$ cat src/rtl/mem_port_arbiter.sv
// Arbitrates one single-port memory between instruction fetch and data access,
// one transaction at a time, returning read data to the port that owns it.
module mem_port_arbiter #(
   parameter int unsigned ADDR_W     = 16,
   parameter int unsigned DATA_W     = 16,
   parameter int unsigned RD_LAT     = 1,
   parameter int unsigned STARVE_MAX = 4
) (
   input  logic              clk,
   input  logic              rst_n,
   input  logic              if_req,
   input  logic [ADDR_W-1:0] if_addr,
   output logic              if_gnt,
   output logic              if_rvalid,
   output logic [DATA_W-1:0] if_rdata,
   input  logic              d_req,
   input  logic              d_we,
   input  logic [ADDR_W-1:0] d_addr,
   input  logic [DATA_W-1:0] d_wdata,
   output logic              d_gnt,
   output logic              d_rvalid,
   output logic [DATA_W-1:0] d_rdata,
   output logic              mem_en,
   output logic              mem_we,
   output logic [ADDR_W-1:0] mem_addr,
   output logic [DATA_W-1:0] mem_wdata,
   input  logic [DATA_W-1:0] mem_rdata,
   output logic              busy
);
   localparam int unsigned LAT_W = 2;
   localparam int unsigned CNT_W = $clog2(STARVE_MAX + 1);

   typedef enum logic [1:0] {
      ST_IDLE = 2'd0,
      ST_CMD  = 2'd1,
      ST_WAIT = 2'd2
   } state_t;

   typedef enum logic [1:0] {
      OWN_NONE = 2'd0,
      OWN_IF   = 2'd1,
      OWN_D    = 2'd2
   } owner_t;

   state_t            r_state;
   owner_t            r_owner;
   logic [LAT_W-1:0]  r_lat;
   logic [CNT_W-1:0]  r_starve;
   logic              r_if_rvalid;
   logic              r_d_rvalid;
   logic [DATA_W-1:0] r_if_rdata;
   logic [DATA_W-1:0] r_d_rdata;
   logic              r_mem_en;
   logic              r_mem_we;
   logic [ADDR_W-1:0] r_mem_addr;
   logic [DATA_W-1:0] r_mem_wdata;

   logic w_idle;
   logic w_starved;
   logic w_if_win;
   logic w_if_take;
   logic w_d_take;

   // Data normally wins; fetch wins once it has watched STARVE_MAX data grants go by.
   assign w_idle    = (r_state == ST_IDLE);
   assign w_starved = (r_starve == CNT_W'(STARVE_MAX));
   assign w_if_win  = if_req && (!d_req || w_starved);
   assign w_if_take = w_idle && w_if_win;
   assign w_d_take  = w_idle && d_req && !w_if_win;

   // Grants are Mealy outputs; held low while reset is asserted.
   assign if_gnt    = rst_n && w_if_take;
   assign d_gnt     = rst_n && w_d_take;

   assign if_rvalid = r_if_rvalid;
   assign if_rdata  = r_if_rdata;
   assign d_rvalid  = r_d_rvalid;
   assign d_rdata   = r_d_rdata;
   assign mem_en    = r_mem_en;
   assign mem_we    = r_mem_we;
   assign mem_addr  = r_mem_addr;
   assign mem_wdata = r_mem_wdata;
   assign busy      = (r_state != ST_IDLE);

   always_ff @(posedge clk or negedge rst_n) begin
      if (!rst_n) begin
         r_state     <= ST_IDLE;
         r_owner     <= OWN_NONE;
         r_lat       <= '0;
         r_starve    <= '0;
         r_if_rvalid <= 1'b0;
         r_d_rvalid  <= 1'b0;
         r_if_rdata  <= '0;
         r_d_rdata   <= '0;
         r_mem_en    <= 1'b0;
         r_mem_we    <= 1'b0;
         r_mem_addr  <= '0;
         r_mem_wdata <= '0;
      end else begin
         r_if_rvalid <= 1'b0;
         r_d_rvalid  <= 1'b0;
         r_mem_en    <= 1'b0;

         // Starvation count only grows while fetch is actually waiting.
         if (!if_req || w_if_take) begin
            r_starve <= '0;
         end else if (w_d_take && !w_starved) begin
            r_starve <= r_starve + CNT_W'(1);
         end

         case (r_state)
            ST_IDLE: begin
               if (w_if_take) begin
                  r_mem_addr <= if_addr;
                  r_mem_we   <= 1'b0;
                  r_mem_en   <= 1'b1;
                  r_owner    <= OWN_IF;
                  r_state    <= ST_CMD;
               end else if (w_d_take) begin
                  r_mem_addr  <= d_addr;
                  r_mem_we    <= d_we;
                  r_mem_wdata <= d_wdata;
                  r_mem_en    <= 1'b1;
                  r_owner     <= OWN_D;
                  r_state     <= ST_CMD;
               end
            end
            ST_CMD: begin
               r_lat <= '0;
               if (r_mem_we) begin
                  r_owner <= OWN_NONE;
                  r_state <= ST_IDLE;
               end else begin
                  r_state <= ST_WAIT;
               end
            end
            ST_WAIT: begin
               if (r_lat == LAT_W'(RD_LAT - 1)) begin
                  if (r_owner == OWN_D) begin
                     r_d_rdata  <= mem_rdata;
                     r_d_rvalid <= 1'b1;
                  end else if (r_owner == OWN_IF) begin
                     r_if_rdata  <= mem_rdata;
                     r_if_rvalid <= 1'b1;
                  end
                  r_lat   <= '0;
                  r_owner <= OWN_NONE;
                  r_state <= ST_IDLE;
               end else begin
                  r_lat <= r_lat + LAT_W'(1);
               end
            end
            default: begin
               r_owner <= OWN_NONE;
               r_state <= ST_IDLE;
            end
         endcase
      end
   end

endmodule

$ cat config.mk
export PLATFORM = asap7
export DESIGN_NAME = mem_port_arbiter
export DESIGN_NICKNAME = d
export VERILOG_FILES = /design/src/rtl/mem_port_arbiter.sv
export SDC_FILE = /design/constraint.sdc
export NUM_CORES = 1
export LEC_CHECK = 0
export BUFFER_PORTS_ARGS = -buffer_cell BUFx2_ASAP7_75t_R
export CAP_MARGIN = 20
export CORE_UTILIZATION = 45
export CORNER = TC
export DETAILED_ROUTE_END_ITERATION = 10
export GPL_ROUTABILITY_DRIVEN = 0
export GPL_TIMING_DRIVEN = 1
export PLACE_DENSITY_LB_ADDON = 0.2
export SYNTH_ARGS = -nofsm -noshare
export SYNTH_HDL_FRONTEND = slang
export SYNTH_SLANG_ARGS = --single-unit
$ cat constraint.sdc
# times in ps, capacitances in fF
create_clock -name clk -period 946 [get_ports clk]
set_clock_uncertainty 20 [all_clocks]
set_input_delay 283.8 -clock clk [delete_from_list [all_inputs] [get_ports clk]]
set_output_delay 283.8 -clock clk [all_outputs]
set_load 0.5 [all_outputs]
Yosys cells after proc, flatten, opt, wreduce, memory -nomap -nowiden
Index checks and enable logic that the tools add are counted.

Bits in registers: 77. Latch bits: 0. Bits in writable memories: 0. Bits in read-only memories: 0. Input bits: 69. Output and inout port bits: 71. Logic and storage cells: 76. Memories: 0.

$add $sub $neg: 2. Multipliers: 0. Div/mod/pow operators: 0. Magnitude comparators: 0. Eq/ne operators: 8. Shifts and indexed selects: 0. Mux-type cells: 27. Bitwise operators: 2. Reduce and logical (&&, ||, !) cells: 25.

Operator list (count): two-way mux 16 bit (2); two-way mux 2 bit (8); two-way mux 1 bit (12); case mux 2 bit (3 select lines) (2); AND reduction 3 bit (3); nonzero test 2 bit (4); logical AND 1 bit (7); two-way mux 3 bit (2); equality test 2 x 1 -> 1 bit, second input constant (2); equality test 2 bit, second input constant (2); logical NOT 1 bit (4); logical NOT 2 bit (2); inequality test 2 bit, second input constant (2); case mux 2 bit (2 select lines) (1); AND reduction 2 bit (2); AND reduction 4 bit (1); adder 3 x 1 -> 3 bit, second input constant (1); equality test 3 bit, second input constant (1); inequality test 3 x 1 -> 1 bit, second input constant (1); adder 2 x 1 -> 2 bit, second input constant (1); logical OR 1 bit (2); inverter 1 bit (2).

Longest topological paths before layout
Gate-level depths: netlist of run 1.

Word-level depth: 8. Depth in mapped cells: 7. Mapped depth without buffers: 5.

Worst setup path before layout of run 1
OpenSTA, ideal clock, no wires.

Path type: input port to output port. From: input d_req. To: output if_gnt. Arrival time: 405.2 ps. Required time: 642.2 ps. Setup slack: 237.0 ps. Stages on the path: 6. Buffers on the path: 3. Cell sequence: BUFx6f INVx1 AO32x1 BUFx2 BUFx6f AND3x1.

Cells in the longest elaborated chain, start to end: 5.

Ends and longest elaborated chain: start: declaration (line 16) `input logic d_req,`; logical NOT 1 bit (line 67) `assign w_if_win = if_req && (!d_req || w_starved);`; logical OR 1 bit (line 67); logical AND 1 bit (line 67); logical AND 1 bit (line 68) `assign w_if_take = w_idle && w_if_win;`; logical AND 1 bit (line 72) `assign if_gnt = rst_n && w_if_take;`; end: declaration (line 13) `output logic if_gnt,`.

No other way between the ends.

Final worst setup path of run 1
From: input if_req. To: output d_gnt.

Cells in the longest elaborated chain, start to end: 4.

Ends and longest elaborated chain: start: declaration (line 11) `input logic if_req,`; logical AND 1 bit (line 67); logical NOT 1 bit (line 69) `assign w_d_take = w_idle && d_req && !w_if_win;`; logical AND 1 bit (line 69); logical AND 1 bit (line 73) `assign d_gnt = rst_n && w_d_take;`; end: declaration (line 20) `output logic d_gnt,`.

No other way between the ends.

==> results.md, run 1 <==
- Net switching fraction of the power: between 30% and 40%
- Internal cell power: 283 uW
- Core box area: 118 um^2
- Worst Setup SP: if_req
- Top Ports: 140
- CP peak stage delay: between 60 and 70 ps
- DR pass1 iterations: 3
- Initial Util: a little under half
- Worst-Skew Late Latency: around 63 ps
- Fmax achieved: around 1300 MHz
- CP endpoint kind: output port
- Leakage: ~44 nW
- Fin. Hold Viols: 0
- CTS resizes: 0
- CTS Buffer Depth: 2
- MaxCap Viol Count: 0
- Sw Pwr: around 140 uW
- M3 wire len: slightly above 500 um
- Arrival @ worst endpoint: about 460 ps
- Area growth from synthesis to layout: 28.6%
- Vias in the first global route: ~4000
- Reg clk slew, reported paths: roughly 23 ps
- Worst R2R End: mem_we
- Setup TNS: 0 ps
- # H-tree levels: 3
- Clock power share: approximately 15%
- Synth area leaders: DFFASRHQNx1 (54%), INVx1 (9.0%), AND2x2 (6.3%)
- Max stage delay cell, worst path: OA31x2
- Vias post-DR: 3959
- DRC: 0
- Max Transition Viols Final: 0
- Pwr per Cell Area: ~6100 nW/um^2
- CTS Root Cell: BUFx4
- First-pass GRT wire length: around 1700 um
- RSZ-0062 raised after global routing: false
- Die width: about 13 um
- Routed wire length: between 1000 and 1500 um
- Worst vdd ir: 2.82 mV
- Final min period: ~770 ps
- Post-Syn Area: between 50 and 60 um^2
- Post-Synthesis Cells: 380
- Ys async rst share: 100%
- Sequential Power Share: approximately two fifths
- IO buf count: ~140
- # hold bufs at CTS: 0
- DRT antenna net count: 0
- Crit Path Class: input pin to output port
- Highest routed layer: M5
- Tightest Pin Transition: approximately 220 ps
- Cells on worst reg2reg path: 3
- Die height: 12.9 um
- M2 wire length: about 380 um
- Final Cycle Share: 81.0%
- Unique masters post-synth: 29
- Hpwl dp: between 800 and 900 um
- Gr ovfl total: 0
- Min-Delay Path Class: register to register
- CTS sink cnt: 77
- Antenna Cells: 0
- R2r startpoint: r_state[1]
- Layout cell share with drive strength beyond 1: a little under two fifths
- Worst-path cell chain: BUFx2, NAND2x1, OA31x2, AND3x1, BUFx2
- Ys flop type: DFFASRHQNx1
- Status: completed
- Die ar.: between 150 and 200 um^2
- Filler cells: 654
- Top cell type's share of synthesized area: 54.1%
- Num rows: 40
- Placed Cells: 657
- Routed wl M4: roughly 140 um
- Hold Crit Start: mem_addr[15]
- Synth Register Bits: 77
- Final non-filler cell total: between 600 and 700
- Final net count: ~660
- Worst rel slew slack: 31.3%
- Req. time, crit path: about 640 ps
- Drt wl/cell: around 1.6 um
- Total GRT Usage: approximately 8%
- Maximum fanout along the worst path: 36
- Startpoint Class: input pin
- Ys Warns: 1
- Yosys top cell by area: DFFASRHQNx1
- CTS Buf Count: 9
- Initial DRC count: 78
- Final setup vio count: 0
- Synth cell count leaders: INVx1 (111), DFFASRHQNx1 (77), AND2x2 (39), AO21x1 (33), AO21x2 (20)
- CTS tree: built
- Pin count of the biggest net entering global routing: just under 60
- Crit path to: d_gnt
- R2R Setup Slk: 528 ps
- DR vias/cell: 5.88
- Most used cell, CP: BUFx2
- Register area share after synthesis: 54.1%
- Cell with the most instances after synthesis: INVx1
- Comb pwr share: roughly 45%
- Syn avg cell area: approximately 0.14 um^2
- Setup Fix Bufs, Post-CTS: 0
## through the flow
step | hold WS, ps | util (%) | setup slack, ps | area, um^2 | power, mW
final | 36.6 | 58.8 | 180 | 69.3 | 0.422
after global routing | 37.1 | 58.8 | 176 | 69.3 | 0.441
after CTS | 36.5 | 58.8 | 185 | 69.3 | 0.426
after detailed placement | 37.1 | 57.3 | 186 | 67.5 | 0.362
after global placement | 37.0 | 57.3 | 187 | 67.5 | 0.359
after floorplan | 35.2 | - | 237 | 57.2 | 0.304
## logic make-up after synthesis
logic type | count (synthesis) | share of synthesized area, %
simple gates | 73 | 12.2
flops | 77 | 54.1
other cells | 1 | 0.0811
buf+inv | 134 | 13.7
compound gates | 95 | 19.8
## sequential cells by signal, indices dropped and copies added (netlist names), 2 cells and up
| name | flops |
|---|---|
| d_rdata | 16 |
| if_rdata | 16 |
| mem_addr | 16 |
| mem_wdata | 16 |
| r_starve | 3 |
| r_lat | 2 |
| r_owner | 2 |
| r_state | 2 |
## critical path, delay by kind of cell
kind | cells | cell delay, ps
AOI/OAI and AO/OA | 1 | 69
buffers and inverters | 2 | 42
and+or+nand+nor | 2 | 54
## layout make-up
type                            instances  area (um^2)  share of cell area [%]
Clock inverter                          2        0.160                   0.231
Tie cell                               77         3.37                    4.86
Multi-Input combinational cell        168         17.3                    24.9
Timing Repair Buffer                  140         10.2                    14.7
Sequential cell                        77         29.2                    42.1
Inverter                              115         5.12                    7.38
Clock buffer                           14         1.65                    2.38
Tap cell                               80         2.33                    3.36
## layer usage
layer	vias up	track usage (%)
M2	2107	16.4
M5	0	3.36
M7	-	0
M3	258	15.6
M1	1526	-
M4	68	4.33
M6	0	0
## layout by cell type (no fill, tap or decap), drive strengths merged, types with 2 or more instances in the layout
master and count:
OR4 2, AO21 53, OR5 2, BUF 154, AND3 19, TIEHI 77
DFFASRHQN 77, AO22 17, AND2 39, AOI22 16, OA211 2, AND4 3
AO32 3, INV 117, NAND2 5
## power by group through the flow
stage | sequential (mW) | combinational, mW | clock (mW)
global placement | 0.171 | 0.188 | 0
floorplan | 0.169 | 0.135 | 0
CTS | 0.169 | 0.191 | 0.0660
detailed placement | 0.172 | 0.190 | 0
global route | 0.171 | 0.201 | 0.0689
finish | 0.169 | 0.188 | 0.0648
## worst min-delay path by stage
stage,slack [ps],cells after the start,endpoint
after floorplan,35,1,mem_addr[10]
after global placement,37,1,mem_addr[13]
after detailed placement,37,1,mem_addr[7]
after CTS,36,1,mem_addr[15]
after global routing,37,1,mem_addr[15]
final,37,1,mem_addr[15]
Note: power is estimated with default switching activity, not from simulation.
==> run 2: changes to the inputs <==
Settings changed: ABC_AREA set to 1.
Clock period 946 ps to 781 ps, I/O delays scaled along.
==> run 2 against run 1 <==
Compared with the run above:
- routed wire length is 3.1% lower
- worst setup slack got worse by 1.8 ps
- synthesized cell count rose by 0.53%
- core utilization is 1.3 points higher
- clock power rose by 24%
- global-route usage decreased by 0.29 points
==> results.md, run 2 <==
- Num rows: 40
- DR vias/cell: between 5 and 6
- Final non-filler cell total: just under 700
- Min-Delay Endpoint: mem_wdata[1]
- Worst vdd ir: between 3 and 4 mV
- Ys flop type: DFFASRHQNx1
- Final setup vio count: 0
- Worst R2R End: mem_wdata[10]
- Total GRT Usage: 7.72%
- Area of the multi-input gates: between 20 and 25 um^2
- Cells on worst reg2reg path: 6
- CTS Buf Count: 9
- Pin count of the biggest net entering global routing: just under 60
- Commonest non-fill, non-tap cell in the layout: BUFx2
- Worst-Skew Late Latency: 62 ps
- Maximum fanout along the worst path: 23
- Worst hold path stage count: 1
- CTS tree: built
- CTS Root Cell: BUFx4
- Register area share after synthesis: 52.6%
- Max stage delay cell, worst path: BUFx2
- Most used cell, CP: BUFx2
- R2r startpoint: r_state[0]
- Ys async rst share: 100%
- Cell with the most instances after synthesis: INVx1
- CP endpoint kind: output port
- Setup TNS: 0 ps
- # hold bufs at CTS: 0
- CTS sink cnt: 77
- Tightest Pin Transition: around 200 ps
- DR pass1 iterations: 3
- Status: completed
- Commonest non-fill, non-tap cells in the layout: BUFx2 (139), INVx1 (81), DFFASRHQNx1 (77), TIEHIx1 (77), NAND2x1 (55)
- Fin. Hold Viols: 0
- R2R Setup Slk: 422 ps
- CTS resizes: 0
- CP top delay family: buffers and inverters
- Pwr per Cell Area: around 7300 nW/um^2
- Yosys top cell by area: DFFASRHQNx1
- Final net count: ~660
- Reg area: between 20 and 30 um^2
- Gr ovfl total: 0
- Core box area: between 100 and 150 um^2
- Placed Cells: about 660
- Min-Delay Path Class: register to register
- Worst Setup SP: rst_n
- DRC: 0
- Reg clk slew, reported paths: around 24 ps
- Vias post-DR: approximately 3800
- Leakage: between 40 and 50 nW
- Final Cycle Share: around 77%
- Startpoint Class: input pin
- Die width: about 13 um
- Area growth from synthesis to layout: 29.6%
- Drt wl/cell: 1.55 um
- CTS Buffer Depth: 2
- Unique masters post-synth: 20
- Top Ports: 140
- Hpwl dp: between 800 and 900 um
- Antenna Cells: 0
- First-pass GRT wire length: 1710 um
- Die ar.: roughly 170 um^2
- Buf/Inv on CP: 2
- DRT antenna net count: 0
- MaxCap Viol Count: 0
- Routed wire length: 1050 um
- Crit Path Class: input pin to output port
- Layout cell share with drive strength beyond 1: between 20 and 30%
- Initial DRC count: around 120
- Synth cell count leaders: INVx1 (81), DFFASRHQNx1 (77), NAND2x1 (55), NOR2x1 (40), AO21x1 (36)
- Syn avg cell area: between 0.1 and 0.15 um^2
- # H-tree levels: 3
- IO buf count: 139
- Req. time, crit path: between 500 and 600 ps
- Fmax achieved: between 1500 and 2000 MHz
- Arrival @ worst endpoint: about 350 ps
- Hold Crit Start: mem_wdata[1]
- Top cell type's share of synthesized area: between 50% and 60%
- Final min period: 603 ps
- Worst rel slew slack: 37.4%
- Max Transition Viols Final: 0
- Die height: 13.1 um
- Ys Warns: 1
- Worst-path cell chain: BUFx2, AND3x1, BUFx2
- RSZ-0062 raised after global routing: false
- Synth area leaders: DFFASRHQNx1 (53%), NAND3x1 (9.5%), NAND2x1 (8.7%)
- Initial Util: a little under half
- Setup Fix Bufs, Post-CTS: 0
- Synth Register Bits: 77
- Post-Syn Area: 55.5 um^2
- Post-Synthesis Cells: between 300 and 400
- Vias in the first global route: 3860
- Filler cells: 651
- CP peak stage delay: slightly below 50 ps
## run 2: changes by cell type after synthesis, moves of 6 or more
cell	change
BUFx3	+7
AOI22x1	-16
AO22x1	-16
AND2x2	-35
INVx1	-30
AND3x1	-14
NAND2x1	+51
NAND3x1	+33
AO21x2	-20
BUFx6f	-6
NOR2x1	+39
OAI21x1	+18
## run 2: logic make-up after synthesis
group,share of synthesized area [%]
flops,52.6
other cells,0.0788
buf+inv,9.45
simple gates,26.2
compound gates,11.4
xor+xnor,0.289
## run 2: metal layers
metal / vias to the layer above / GRT usage, % / part of all wire (%) / wire length, um
M1: 1495 / - / - / -
M2: 2043 / 15.8 / 36 / 374
M3: 236 / 14.7 / 45 / 474
M4: 72 / 4.15 / 13 / 132
M5: 0 / 3.77 / 6.5 / 68
M6: 0 / 0 / 0 / 0
M7: - / 0 / 0 / 0
## run 2: report_power, final
part / internal [mW] / switching [mW] / total [mW]
Sequential: 0.181 / 0.0328 / 0.213
Clock: 0.0420 / 0.0381 / 0.0801
Combinational: 0.112 / 0.119 / 0.231
## run 2: cell type report
type | count | area share [%]
Timing Repair Buffer | 144 | 14.7
Tap cell | 80 | 3.24
Clock inverter | 2 | 0.203
Clock buffer | 13 | 2.37
Sequential cell | 77 | 40.6
Inverter | 82 | 5.02
Multi-Input combinational cell | 202 | 29.2
Tie cell | 77 | 4.68
## run 2: how the worst max path moves through the flow
stage	endpoint	cells after the start
2_1_floorplan	if_gnt	5
3_3_place_gp	if_gnt	3
3_5_place_dp	if_gnt	3
4_1_cts	if_gnt	3
5_1_grt	if_gnt	3
6_report	if_gnt	3
## run 2: worst register-to-register path, delay by kind of cell, from the launching register on
| family | cells | stage delay (ps) |
|---|---|---|
| simple gates | 2 | 99 |
| buf+inv | 2 | 111 |
| compound gates | 2 | 39 |
| flops | 1 | 69 |
## run 2: through the flow
step                power, mW  area, um^2  utilization (%)  hold slack (ps)  setup WS (ps)
finish                  0.525        72.0             60.2             35.5            178
global route            0.549        72.0             60.2             37.0            171
CTS                     0.531        72.0             60.2             36.0            179
detailed placement      0.451        70.1             58.6             36.8            179
global placement        0.448        70.1             58.6             36.4            179
floorplan               0.377        58.8                -             34.9            157
==> run 3: changes to the inputs <==
Clock period 781 ps to 550 ps, I/O delays scaled along.
==> run 3 against run 2 <==
Compared with the run above:
- cell area about the same
- first-iteration DRC count fell by 2.5%
- sequential power up 42%
- hold slack worse by 0.072 ps
- flip-flop and latch count stayed put
- via count is 0.65% higher
- die area unchanged
- combinational power is 42% higher
- sequential share of layout area barely moved
- critical endpoint is now d_gnt
- largest power group unchanged
- highest routed layer unchanged
==> results.md, run 3 (synthesis results as in run 2) <==
- Initial Util: around 46%
- Final non-filler cell total: around 680
- Max Transition Viols Final: 0
- First-pass GRT wire length: roughly 1800 um
- Reg area: 29.2 um^2
- Leakage: 44.0 nW
- Number of cells on the critical path: 5
- Vias post-DR: between 3000 and 4000
- DR pass1 iterations: 4
- # H-tree levels: 3
- MaxCap Viol Count: 0
- Tightest Pin Transition: between 150 and 200 ps
- Commonest non-fill, non-tap cells in the layout: BUFx2 (142), INVx1 (81), DFFASRHQNx1 (77), TIEHIx1 (77), NAND2x1 (55)
- Final net count: between 600 and 700
- Min-Delay Path Class: register to register
- M2 wire length: between 300 and 400 um
- Initial DRC count: between 100 and 150
- Fin. Hold Viols: 0
- Fmax achieved: between 2000 and 2500 MHz
- IO buf count: 139
- Worst-Skew Late Latency: between 60 and 70 ps
- Post-Place Cell Area: between 70 and 80 um^2
- Vias in the first global route: slightly below 4000
- Arrival @ worst endpoint: between 200 and 300 ps
- Hpwl dp: approximately 800 um
- Area of the multi-input gates: 21.0 um^2
- Top Ports: 140
- Worst vdd ir: about 4.5 mV
- CP endpoint kind: output port
- Status: completed
- Maximum fanout along the worst path: 23
- Buf/Inv on CP: 2
- Placed Cells: 663
- Pin count of the biggest net entering global routing: 60
- Core box area: around 120 um^2
- Gr ovfl total: 0
- Total GRT Usage: under 10%
- Crit Path Class: register to output port
- Antenna Cells: 0
- Num rows: 40
- Worst hold path stage count: 1
- Final setup vio count: 0
- M3 wire len: roughly 500 um
- Worst rel slew slack: a little under two fifths
- CTS sink cnt: just under 80
- Req. time, crit path: between 300 and 400 ps
- Cells on worst reg2reg path: 6
- Final setup margin: 89.6 ps
- Final min period: between 400 and 500 ps
- Pwr per Cell Area: between 10000 and 15000 nW/um^2
- Max stage delay cell, worst path: DFFASRHQNx1
- Reg clk slew, reported paths: about 23 ps
- Commonest non-fill, non-tap cell in the layout: BUFx2
- DRT antenna net count: 0
- CTS tree: built
- DRC: 0
- Area growth from synthesis to layout: 29.5%
- Routed wl M4: ~140 um
- CTS Buffer Depth: 2
- Setup Fix Bufs, Post-CTS: 0
- Final Cycle Share: about 84%
- Routed wire length: around 1100 um
- RSZ-0062 raised after global routing: false
- CTS resizes: 0
- CP top delay family: simple AND/OR/NAND/NOR gates
- Final instance area: 71.9 um^2
- Startpoint Class: register
- Worst-path cell chain: AND2x4, INVx3, AOI211x1, AND2x2, BUFx2
- Drt wl/cell: approximately 1.6 um
- CTS Root Cell: BUFx4
- Die ar.: around 170 um^2
- CP peak stage delay: slightly below 70 ps
- Die height: 13.1 um
- DR vias/cell: 5.71
- CTS Buf Count: 9
- Die width: roughly 13 um
- # hold bufs at CTS: 0
- Filler cells: 662
- Setup WS pre-CTS: approximately 93 ps
- Setup TNS: 0 ps
- Layout cell share with drive strength beyond 1: 28.3%
[run 3: cell types whose count changed in the layout (fill, tap and decap cells not counted)]
| cell | before | now |
|---|---|---|
| BUFx10 | 3 | 2 |
| BUFx2 | 139 | 142 |
| BUFx3 | 5 | 6 |
| INVx3 | 3 | 1 |
[run 3: power by group]
| group | switching, mW | total, mW | internal, mW |
|---|---|---|---|
| Sequential | 0.0468 | 0.303 | 0.256 |
| Combinational | 0.170 | 0.329 | 0.159 |
| Clock | 0.0520 | 0.108 | 0.0559 |
[run 3: area by class of cell]
| type | count | share of cell area (%) |
|---|---|---|
| clock buffers | 15 | 2.39 |
| inverters | 82 | 5.03 |
| multi-input cells | 202 | 29.3 |
| flip-flops and latches | 77 | 40.6 |
| well taps | 80 | 3.24 |
| tie cells | 77 | 4.68 |
| repair buffers | 145 | 14.8 |
[run 3: final timing paths]
path / startpoint / to / slack, ps
setup / recovery: r_state[0] / d_gnt / 90
hold / removal: mem_wdata[2] / mem_wdata[2] / 35
setup reg to reg: r_state[0] / mem_addr[7] / 194
hold reg to reg: mem_wdata[2] / mem_wdata[2] / 35
max in group asynchronous: rst_n / d_rdata[14] / 331
min in group asynchronous: rst_n / mem_wdata[0] / 106
[run 3: per-layer routing]
layer | part of all wire, % | GRT usage, %
M2 | 35 | 16.2
M3 | 46 | 15.4
M4 | 13 | 3.98
M5 | 5.5 | 3.64
M6 | 0 | 0
M7 | 0 | 0
[run 3: per-stage QoR]
stage	hold slack, ps	power, mW	util (%)
2_1_floorplan	34.9	0.535	-
3_3_place_gp	36.4	0.636	58.7
3_5_place_dp	36.7	0.641	58.7
4_1_cts	36.0	0.748	60.2
5_1_grt	37.4	0.775	60.2
6_report	35.4	0.740	60.2
[run 3: worst reg2reg max path: stages (launching register included)]
cell	delay, ps
DFFASRHQNx1	69
AND2x4	55
INVx3	22
AOI211x1	25
BUFx3	90
NAND2x1	39
NAND3x1	19
